==> src/rtl/jk_register_bank.sv <==
// WIDTH-bit bank of JK-style state bits with per-cycle JK / LOAD / TOGGLE / COUNT modes.
// Registered edge flags (rise/fall) and a counter wrap pulse accompany every update.
module jk_register_bank #(
  parameter int               WIDTH   = 8,
  parameter logic [WIDTH-1:0] RST_VAL = {WIDTH{1'b0}}
) (
  input  logic             clk,
  input  logic             rst,
  input  logic             en,
  input  logic [1:0]       mode,
  input  logic [WIDTH-1:0] j,
  input  logic [WIDTH-1:0] k,
  input  logic             up,
  output logic [WIDTH-1:0] q,
  output logic [WIDTH-1:0] qbar,
  output logic [WIDTH-1:0] rise,
  output logic [WIDTH-1:0] fall,
  output logic             wrap
);

  localparam logic [1:0]       MODE_JK     = 2'b00;
  localparam logic [1:0]       MODE_LOAD   = 2'b01;
  localparam logic [1:0]       MODE_TOGGLE = 2'b10;
  localparam logic [1:0]       MODE_COUNT  = 2'b11;
  localparam logic [WIDTH-1:0] ONE         = WIDTH'(1);
  localparam logic [WIDTH-1:0] ALL_ONES    = {WIDTH{1'b1}};
  localparam logic [WIDTH-1:0] ZERO        = {WIDTH{1'b0}};

  logic [WIDTH-1:0] q_q, q_d;
  logic [WIDTH-1:0] qbar_q, qbar_d;
  logic [WIDTH-1:0] rise_q, rise_d;
  logic [WIDTH-1:0] fall_q, fall_d;
  logic             wrap_q, wrap_d;
  logic [WIDTH-1:0] q_nxt;

  // Next-state and flag computation; a disabled cycle holds q and clears the pulses.
  always_comb begin
    q_nxt  = q_q;
    wrap_d = 1'b0;
    if (en) begin
      case (mode)
        // Per-bit JK characteristic equation: Q+ = J & ~Q | ~K & Q.
        MODE_JK:     q_nxt = (j & ~q_q) | (~k & q_q);
        MODE_LOAD:   q_nxt = j;
        MODE_TOGGLE: q_nxt = q_q ^ j;
        MODE_COUNT: begin
          if (up) begin
            q_nxt  = q_q + ONE;
            wrap_d = (q_q == ALL_ONES);
          end else begin
            q_nxt  = q_q - ONE;
            wrap_d = (q_q == ZERO);
          end
        end
        default:     q_nxt = q_q;
      endcase
    end else begin
      q_nxt = q_q;
    end
    q_d    = q_nxt;
    qbar_d = ~q_nxt;
    rise_d = ~q_q & q_nxt;
    fall_d = q_q & ~q_nxt;
  end

  // State and flag registers with synchronous reset.
  always_ff @(posedge clk) begin
    if (rst) begin
      q_q    <= RST_VAL;
      qbar_q <= ~RST_VAL;
      rise_q <= ZERO;
      fall_q <= ZERO;
      wrap_q <= 1'b0;
    end else begin
      q_q    <= q_d;
      qbar_q <= qbar_d;
      rise_q <= rise_d;
      fall_q <= fall_d;
      wrap_q <= wrap_d;
    end
  end

  assign q    = q_q;
  assign qbar = qbar_q;
  assign rise = rise_q;
  assign fall = fall_q;
  assign wrap = wrap_q;

endmodule
==> config.mk <==
export PLATFORM = ihp-sg13g2
export DESIGN_NAME = jk_register_bank
export DESIGN_NICKNAME = d
export VERILOG_FILES = /design/src/rtl/jk_register_bank.sv
export SDC_FILE = /design/constraint.sdc
export NUM_CORES = 1
export LEC_CHECK = 0
export BUFFER_PORTS_ARGS = -buffer_cell sg13g2_buf_2
export CAP_MARGIN = 20
export CORE_AREA = 25 25 113 116
export CTS_BUF_LIST = sg13g2_buf_4
export DETAILED_ROUTE_END_ITERATION = 8
export DIE_AREA = 0 0 138 141
export PLACE_DENSITY = 0.72
export SLEW_MARGIN = 30
export SYNTH_ARGS = -nofsm -noshare
export SYNTH_HDL_FRONTEND = slang
export SYNTH_SLANG_ARGS = --single-unit
==> constraint.sdc <==
create_clock -name clk -period 1.6 [get_ports clk]
set_input_delay 0.48 -clock clk [delete_from_list [all_inputs] [get_ports clk]]
set_output_delay 0.48 -clock clk [all_outputs]
set_load 0.02 [all_outputs]
==> results_dict.tcl, run 1 <==
set metrics [dict create \
    status "finished clean" \
    port_buffers 54 \
    synthCells 226 \
    area_delta_synth_final_pct 22.5 \
    drc 0 \
    ios 55 \
    clk_pin_slew_ps 40 \
    synth_ff_type "dfrbpq_1" \
    cts_buffers 9 \
    critPathMaxFanout 8 \
    wl_mm 7.58 \
    powerDensity_mw_per_mm2 431 \
    ir_worst_vdd_v 0.00452 \
    critPathCaptureType "flop" \
    fin_tns_setup_ps 0 \
    cts_resized 0 \
    synth_compound_area_share_pct 11.7 \
    arrival_ps 1380 \
    hold_class "reg -> reg" \
    crit_required_ps 1700 \
    yosysMostFrequentCell "dfrbpq_1" \
    hold_violations 0 \
    setup_viol 0 \
    max_cap_violations 0 \
    grt_pass1_wl_mm 11.9 \
    yosys_warnings 1 \
    synthMuxAreaShare_pct 1.53 \
    ant_nets 0 \
    r2r_start "q[0]" \
    dpl.hpwl_mm 6.23 \
    final_cells 334 \
    nets 351 \
    cts_setup_buffers 0 \
    die_w_um 138 \
    final_util_pct 57.4 \
    worstSkewPairLatency_ps 220 \
    wl_per_cell_um 22.7 \
    grt_max_degree 9 \
    syn_area_per_cell_um2 15.8 \
    layout_worst_path_cycle_share_pct 79.9 \
    drtIter0Drc 78 \
    initial_core_util_pct 46.9 \
    synth_seq_cells 33 \
    worst_slack_ps 321 \
    synth_xor_area_share_pct 1.22 \
    synth_cell_types 35 \
    max_slew_margin_pct 89.9 \
    reg2reg_to "qbar[6]" \
    yosysTopAreaCell "dfrbpq_1" \
    netlist_top_cells_count "dfrbpq_1, nor2_1, a21oi_1, nand2_1, o21ai_1" \
    r2r_cells 6 \
    ff2ff_setup_slack_ps 330 \
    fanout_violations 0 \
    cts_tree "done" \
    hp-start "q[4]" \
    worst_slew_pin_slew_ps 254 \
    cts_max_level 3 \
    grt_antenna_before_repair 0 \
    grt.overflow.total 0 \
    leakage_uw 0.216 \
    dr.pass1.iters 4 \
    synth_area_leaders "dfrbpq_1, nor2_1, a21oi_1" \
    core-area_mm2 0.00760 \
    synth_comb_area_leader "simple AND/OR/NAND/NOR gates" \
    hold_path_depth 1 \
    tapCellCount 0 \
    diodes 0 \
    holdWs_ps 365 \
    cts_buffer_depth 2 \
    drive_above_1_share_pct 21.9 \
    globalRouteTotalUtil_pct 5.51 \
    placed_cells 318 \
    rsz0062_at_grt "false" \
    syn_area_mm2 0.00356 \
    vias 1819 \
    via_per_inst 5.45 \
    die_h_um 141 \
    min_to "rise[4]" \
    fillerInstances 450 \
    fin_worst_skew_ps 4.08 \
    cts_root_buf "buf_4" \
    fmax_mhz 782 \
    cts.sinks 33 \
    ctsHoldBuffers 0 \
    synth-simple-area-share_pct 30.3 \
    routabilityCongestion 0.474 \
    rows 23 \
    synth_top_area_share_pct 45.4 \
    period_needed_ps 1280 \
    setup.worst_path.class "in -> reg" \
    die-area_mm2 0.0195 \
    slew_violations 0 \
    dpl_worst_slack_ps 85.7 \
    yosysSeqAreaShare_pct 45.4 \
    grt_pass1_vias 1922 \
    startpoint_type "input pin" \
]
==> layout by cell type, fill, tap and decap left out, types with 2 or more instances in the layout <==
cell / instances
or3_1: 6
a21oi_1: 19
a21o_1: 3
dfrbpq_1: 33
a221oi_1: 2
mux2_1: 3
and3_1: 4
nor3_1: 15
a22oi_1: 3
tiehi: 33
or2_1: 3
and4_1: 2
inv_1: 20
and2_1: 4
nand4_1: 11
nand3_1: 6
buf_1: 18
nand2_1: 16
or4_1: 2
buf_4: 10
nor3_2: 2
nor4_1: 7
nand2b_1: 6
xnor2_1: 2
buf_2: 58
o21ai_1: 16
nor2_1: 24
==> worst max-delay path by stage <==
stage / from / endpoint / slack [ps] / cells past startpoint
5_1_grt: q[0] / qbar[6] / 190 / 6
2_1_floorplan: up / qbar[6] / 320 / 6
3_3_place_gp: up / qbar[6] / 110 / 7
4_1_cts: up / qbar[6] / 320 / 7
6_report: up / qbar[6] / 320 / 7
3_5_place_dp: up / qbar[6] / 90 / 7
==> flip-flops by register name, summed over array words and instances, names as in the netlist <==
| register | cells |
|---|---|
| fall | 8 |
| qbar | 8 |
| wrap | 1 |
| q | 8 |
| rise | 8 |
==> cells by family after synthesis <==
logic type      Yosys count
flops                    33
other cells               1
simple gates            113
compound gates           43
buf+inv                  30
mux                       3
xor+xnor                  3
==> area by class of cell <==
class	count	area (um^2)	area share (%)
tie cells	33	240	5.49
clock buffers	9	131	3.00
inverters	13	70.8	1.62
multi-input cells	162	1590	36.6
clock inverters	7	38.1	0.874
repair buffers	77	671	15.4
flip-flops and latches	33	1620	37.1
==> where the power goes <==
group,switching (uW),total [uW],internal (uW)
logic,173,287,113
registers,22.6,1180,1160
clock network,197,416,219
total,393,1880,1490
==> per-stage QoR <==
step                      power [uW]  area, um^2
final                           1880        4360
after global routing            1980        4360
after CTS                       1900        4360
after detailed placement        1480        4190
after global placement          1470        4190
after floorplan                 1400        3790
==> critical path: stages <==
cell and delay, ps:
buf_2 80, buf_4 100, or2_1 120, o21ai_1 130
a221oi_1 130, nor4_2 200, or3_1 140
==> routing by layer <==
metal / wire length (um) / global-route usage [%] / vias up
Metal1: - / - / 994
Metal2: 4220 / 13.7 / 803
Metal3: 3210 / 8.90 / 22
Metal4: 148 / 0 / 0
Metal5: 0 / 0 / -
Power figures use the tool's default switching activity.
==> inputs of run 2 (changes only) <==
--- a/config.mk
+++ b/config.mk
@@ -5,13 +5,14 @@
 export SDC_FILE = /design/constraint.sdc
 export NUM_CORES = 1
 export LEC_CHECK = 0
+export ABC_AREA = 1
 export BUFFER_PORTS_ARGS = -buffer_cell sg13g2_buf_2
 export CAP_MARGIN = 20
-export CORE_AREA = 25 25 113 116
+export CORE_AREA = 25 25 109 112
 export CTS_BUF_LIST = sg13g2_buf_4
 export DETAILED_ROUTE_END_ITERATION = 8
-export DIE_AREA = 0 0 138 141
-export PLACE_DENSITY = 0.72
+export DIE_AREA = 0 0 134 137
+export PLACE_DENSITY = 0.77
 export SLEW_MARGIN = 30
 export SYNTH_ARGS = -nofsm -noshare
 export SYNTH_HDL_FRONTEND = slang
==> constraint.sdc (replaced) <==
create_clock -name clk -period 1.1 [get_ports clk]
set_input_delay 0.33 -clock clk [delete_from_list [all_inputs] [get_ports clk]]
set_output_delay 0.33 -clock clk [all_outputs]
set_load 0.02 [all_outputs]
==> results_dict.tcl, run 2 <==
set metrics [dict create \
    setup.worst_path.class "reg -> reg" \
    worst_slack_ps -91.3 \
    drtIter0Drc 101 \
    max_slew_margin_pct 90.4 \
    period_needed_ps 1190 \
    final_cell_mix "buf_2, buf_1, inv_1" \
    area_delta_synth_final_pct 46.5 \
    layout_worst_path_cycle_share_pct 108 \
    dpl_cell_area_mm2 0.00440 \
    synth_cell_types 30 \
    worstSkewPairLatency_ps 230 \
    ctsHoldBuffers 0 \
    ant_nets 0 \
    grt_pass1_vias 1847 \
    powerDensity_mw_per_mm2 595 \
    grt_antenna_before_repair 0 \
    clk_pin_slew_ps 40 \
    leakage_uw 0.162 \
    synth_ff_type "dfrbpq_1" \
    nets 396 \
    critPathCaptureType "flop" \
    syn_area_per_cell_um2 15.4 \
    ios 55 \
    synthCells 214 \
    globalRouteTotalUtil_pct 6.05 \
    dr.pass1.iters 4 \
    synth_area_leaders "dfrbpq_1, nand2_1, inv_1" \
    fin_worst_skew_ps 4.19 \
    cts.sinks 33 \
    yosysTopAreaCell "dfrbpq_1" \
    drive_above_1_share_pct 30.9 \
    die-area_mm2 0.0184 \
    port_buffers 54 \
    yosys_warnings 1 \
    rows 22 \
    die_w_um 134 \
    die_h_um 137 \
    core-area_mm2 0.00695 \
    routabilityCongestion 0.521 \
    cts_root_buf "buf_4" \
    cts_buffers 9 \
    tapCellCount 0 \
    worst_slew_pin_slew_ps 241 \
    fanout_violations 0 \
    cts_buffer_depth 2 \
    startpoint_type "flop" \
    design_area_mm2 0.00484 \
    hold_violations 0 \
    wl_mm 8.03 \
    yosysMostFrequentCell "dfrbpq_1" \
    status "complete, but fails checks" \
    wl_per_cell_um 21.2 \
    fmax_mhz 839 \
    rsz0062_at_grt "true" \
    syn_area_mm2 0.00330 \
    violations "negative setup slack" \
    setup_viol 20 \
    yosysSeqAreaShare_pct 49.0 \
    drc 0 \
    grt_pass1_wl_mm 12.0 \
    hold_class "in -> reg" \
    grt.overflow.total 0 \
    cts_tree "done" \
    vias 1869 \
    cts_max_level 3 \
    synth_top_area_share_pct 49.0 \
    grt_max_degree 9 \
    critPathMaxFanout 5 \
    via_per_inst 4.93 \
    crit_required_ps 1210 \
    dpl.hpwl_mm 6.35 \
    hold_path_depth 2 \
    diodes 0 \
    arrival_ps 1300 \
    max_cap_violations 0 \
    ir_worst_vdd_v 0.00824 \
    initial_core_util_pct 47.5 \
    r2r_cells 10 \
    layout_commonest_cell "buf_2" \
    netlist_top_cells_count "dfrbpq_1, inv_1, nand2_1, a21oi_1" \
    synth_seq_cells 33 \
    slew_violations 0 \
    fin_tns_setup_ps -960 \
]
[run 2: cell types whose count changed in the layout (fill, tap and decap cells not counted), moves of 7 or more]
cell | previous run | this run
nor2_1 | 24 | 10
nor3_1 | 15 | 4
nand2_2 | 0 | 15
nor4_1 | 7 | 0
inv_1 | 20 | 34
nand4_1 | 11 | 3
buf_1 | 18 | 55
[run 2: logic make-up after synthesis]
group / Yosys count / synth area share, %
AO/OA/AOI/OAI: 37 / 11.5
XOR/XNOR: 11 / 4.84
buffers and inverters: 37 / 8.90
flip-flops: 33 / 49.0
other: 1 / 0.220
AND/OR/NAND/NOR: 95 / 25.6
[run 2: critical path, cell delays in order, from the launching register on]
cell	delay, ps
dfrbpq_2	200
buf_2	90
o21ai_1	160
nand2_2	140
nand3_1	100
nand2_2	70
nand2_2	30
nand3_1	100
nand2_2	60
nand2_2	70
nor2b_2	50
[run 2: path summary, 6_finish.rpt]
check | startpoint | end | slack, ps
worst min-delay path | rst | fall[6] | 280
worst max register to register | q[1] | rise[7] | -90
worst max-delay path | q[1] | rise[7] | -90
worst min register to register | q[3] | fall[3] | 360
[run 2: layout make-up]
type,count,area (um^2)
Inverter,31,176
Clock inverter,7,38.1
Tie cell,33,240
Fill cell,356,2110
Clock buffer,9,131
Multi-Input combinational cell,143,1470
Sequential cell,33,1620
Timing Repair Buffer,123,1160
[run 2: metal layers]
metal | global-route usage, % | vias to the layer above | routed length, um
Metal3 | 9.18 | 45 | 3350
Metal4 | 0 | 0 | 326
Metal5 | 0 | - | 0
Metal1 | - | 1022 | -
Metal2 | 15.6 | 802 | 4350
[run 2: metrics by stage]
step,hold slack (ps),setup slack (ps),power (uW),instances,utilization (%)
5_1_grt,265,-129,3020,379,69.7
3_5_place_dp,362,-350,2220,351,63.3
2_1_floorplan,370,-124,2020,246,-
6_report,284,-91.3,2880,379,69.7
4_1_cts,273,-36.8,2860,374,67.8
3_3_place_gp,342,-262,2210,351,63.3
[run 2: timing repair]
action / in CTS / in global routing
pin swaps: 5 / 14
setup endpoints to repair: 19 / 29
gates resized for setup: 12 / 18
setup buffers: 7 / 5
[run 2: power by group]
group | internal (uW) | switching (uW)
Clock | 318 | 290
Combinational | 242 | 313
Sequential | 1690 | 22.7
==> inputs of run 3 (changes only) <==
--- a/config.mk
+++ b/config.mk
@@ -6,14 +6,15 @@
 export NUM_CORES = 1
 export LEC_CHECK = 0
 export ABC_AREA = 1
-export BUFFER_PORTS_ARGS = -buffer_cell sg13g2_buf_2
 export CAP_MARGIN = 20
 export CORE_AREA = 25 25 109 112
 export CTS_BUF_LIST = sg13g2_buf_4
 export DETAILED_ROUTE_END_ITERATION = 8
 export DIE_AREA = 0 0 134 137
-export PLACE_DENSITY = 0.77
+export DONT_BUFFER_PORTS = 1
+export PLACE_DENSITY = 0.76
 export SLEW_MARGIN = 30
 export SYNTH_ARGS = -nofsm -noshare
 export SYNTH_HDL_FRONTEND = slang
 export SYNTH_SLANG_ARGS = --single-unit
+export TNS_END_PERCENT = 1
==> results_dict.tcl, run 3 (synthesis gave the netlist of run 2 again) <==
set metrics [dict create \
    worst_slack_ps -29.2 \
    clk_pin_slew_ps 40 \
    ctsHoldBuffers 0 \
    core-area_mm2 0.00695 \
    globalRouteTotalUtil_pct 5.26 \
    rsz0062_at_grt "true" \
    max_slew_margin_pct 91.9 \
    nets 320 \
    routabilityCongestion 0.525 \
    ant_nets 0 \
    initial_core_util_pct 47.5 \
    cts_buffers 9 \
    dpl_worst_slack_ps -139 \
    powerDensity_mw_per_mm2 677 \
    dpl.hpwl_mm 5.57 \
    slew_violations 0 \
    critPathSlowestCell "dfrbpq_2" \
    rows 22 \
    layout_worst_path_cycle_share_pct 103 \
    grt_pass1_vias 1563 \
    dr.pass1.iters 4 \
    fin_worst_skew_ps 3.80 \
    use_metal2_pct 13.0 \
    critPathCaptureType "flop" \
    startpoint_type "flop" \
    grt.overflow.total 0 \
    ir_worst_vdd_v 0.00336 \
    grt_use_metal3_pct 8.47 \
    grt_pass1_wl_mm 10.3 \
    setup.worst_path.class "reg -> reg" \
    crit_required_ps 1200 \
    cts_buffer_depth 2 \
    grt-busiest-layer "Metal2" \
    violations "negative setup slack" \
    period_needed_ps 1130 \
    fanout_violations 0 \
    drive_above_1_share_pct 17.2 \
    drc 0 \
    dpl_cell_area_mm2 0.00372 \
    cts_root_buf "buf_4" \
    cts.sinks 33 \
    port_buffers 0 \
    holdWs_ps 164 \
    arrival_ps 1230 \
    fin_tns_setup_ps -64.3 \
    die_h_um 137 \
    wl_mm 7.04 \
    cts_max_level 3 \
    grt_antenna_before_repair 0 \
    wl_per_cell_um 23.2 \
    path_cells "buf_1, o21ai_1, nand2_2, a21oi_1, o21ai_1, nand2_1, o21ai_1, nor2_1, inv_1, nor2_1" \
    via_per_inst 5.19 \
    vias 1574 \
    die-area_mm2 0.0184 \
    slowest_delay_ps 210 \
    cpMostUsedCell "o21ai_1" \
    drtIter0Drc 89 \
    fmax_mhz 886 \
    max_cap_violations 0 \
    status "complete, but fails checks" \
    area_delta_synth_final_pct 21.5 \
    die_w_um 134 \
    cts_tree "done" \
    hold_violations 0 \
    design_area_mm2 0.00401 \
    diodes 0 \
    setup_viol 5 \
    total_power_uw 2720 \
    hold_class "in -> reg" \
    ios 55 \
    worstSkewPairLatency_ps 220 \
    leakage_uw 0.196 \
    grt_max_degree 18 \
    final_cell_mix "inv_1, buf_1, tiehi" \
    worst_slew_pin_slew_ps 202 \
    tapCellCount 0 \
    critPathMaxFanout 5 \
    grt_util_metal4_pct 0 \
]
## run 3: changes by cell type in the layout (fill, tap and decap cells not counted), moves of 2 or more
| cell | before | now |
|---|---|---|
| buf_2 | 61 | 10 |
| nand2_2 | 15 | 13 |
| inv_1 | 34 | 36 |
| nor2_1 | 10 | 12 |
| buf_16 | 2 | 0 |
| inv_2 | 4 | 2 |
| buf_8 | 5 | 1 |
| nor2_2 | 6 | 4 |
| buf_1 | 55 | 36 |
| nand2_1 | 22 | 24 |
## run 3: critical path: cells and delay by family, from the launching register on
kind | cells | cell delay, ps
buffers and inverters | 2 | 130
AO/OA/AOI/OAI | 4 | 360
flip-flops | 1 | 210
AND/OR/NAND/NOR | 4 | 320
## run 3: metrics by stage
step | utilization (%) | std cells
CTS | 56.5 | 298
floorplan | - | 246
finish | 57.8 | 303
global route | 57.8 | 303
detailed placement | 53.6 | 279
global placement | 53.6 | 279
## run 3: cell type report
cell class / count / area (um^2)
multi-input cells: 143 / 1430
clock inverters: 7 / 38.1
flip-flops and latches: 33 / 1630
clock buffers: 9 / 131
tie cells: 33 / 240
fillers: 408 / 2930
repair buffers: 47 / 376
inverters: 31 / 172
## run 3: worst paths after layout
check,start,endpoint,slack (ps),depth (start not counted)
max,q[2],rise[3],-30,10
min,rst,fall[2],160,1
max reg2reg,q[2],rise[3],-30,10
min reg2reg,q[6],rise[6],370,2
## run 3: timing repair
item | 4_1_cts | 5_1_grt
setup buffers | 5 | 5
gates cloned | 0 | 0
pin swaps | 6 | 14
gates resized for setup | 5 | 14
setup endpoints to repair | 14 | 30
## run 3: where the power goes
group / internal, uW / switching, uW / total (uW)
Combinational: 145 / 209 / 354
Sequential: 1700 / 65.3 / 1760
Clock: 318 / 283 / 601
## run 3: routing by layer
metal / vias up / wire length, um
Metal1: 874 / -
Metal2: 670 / 3870
Metal3: 28 / 2980
Metal4: 2 / 182
Metal5: - / 11
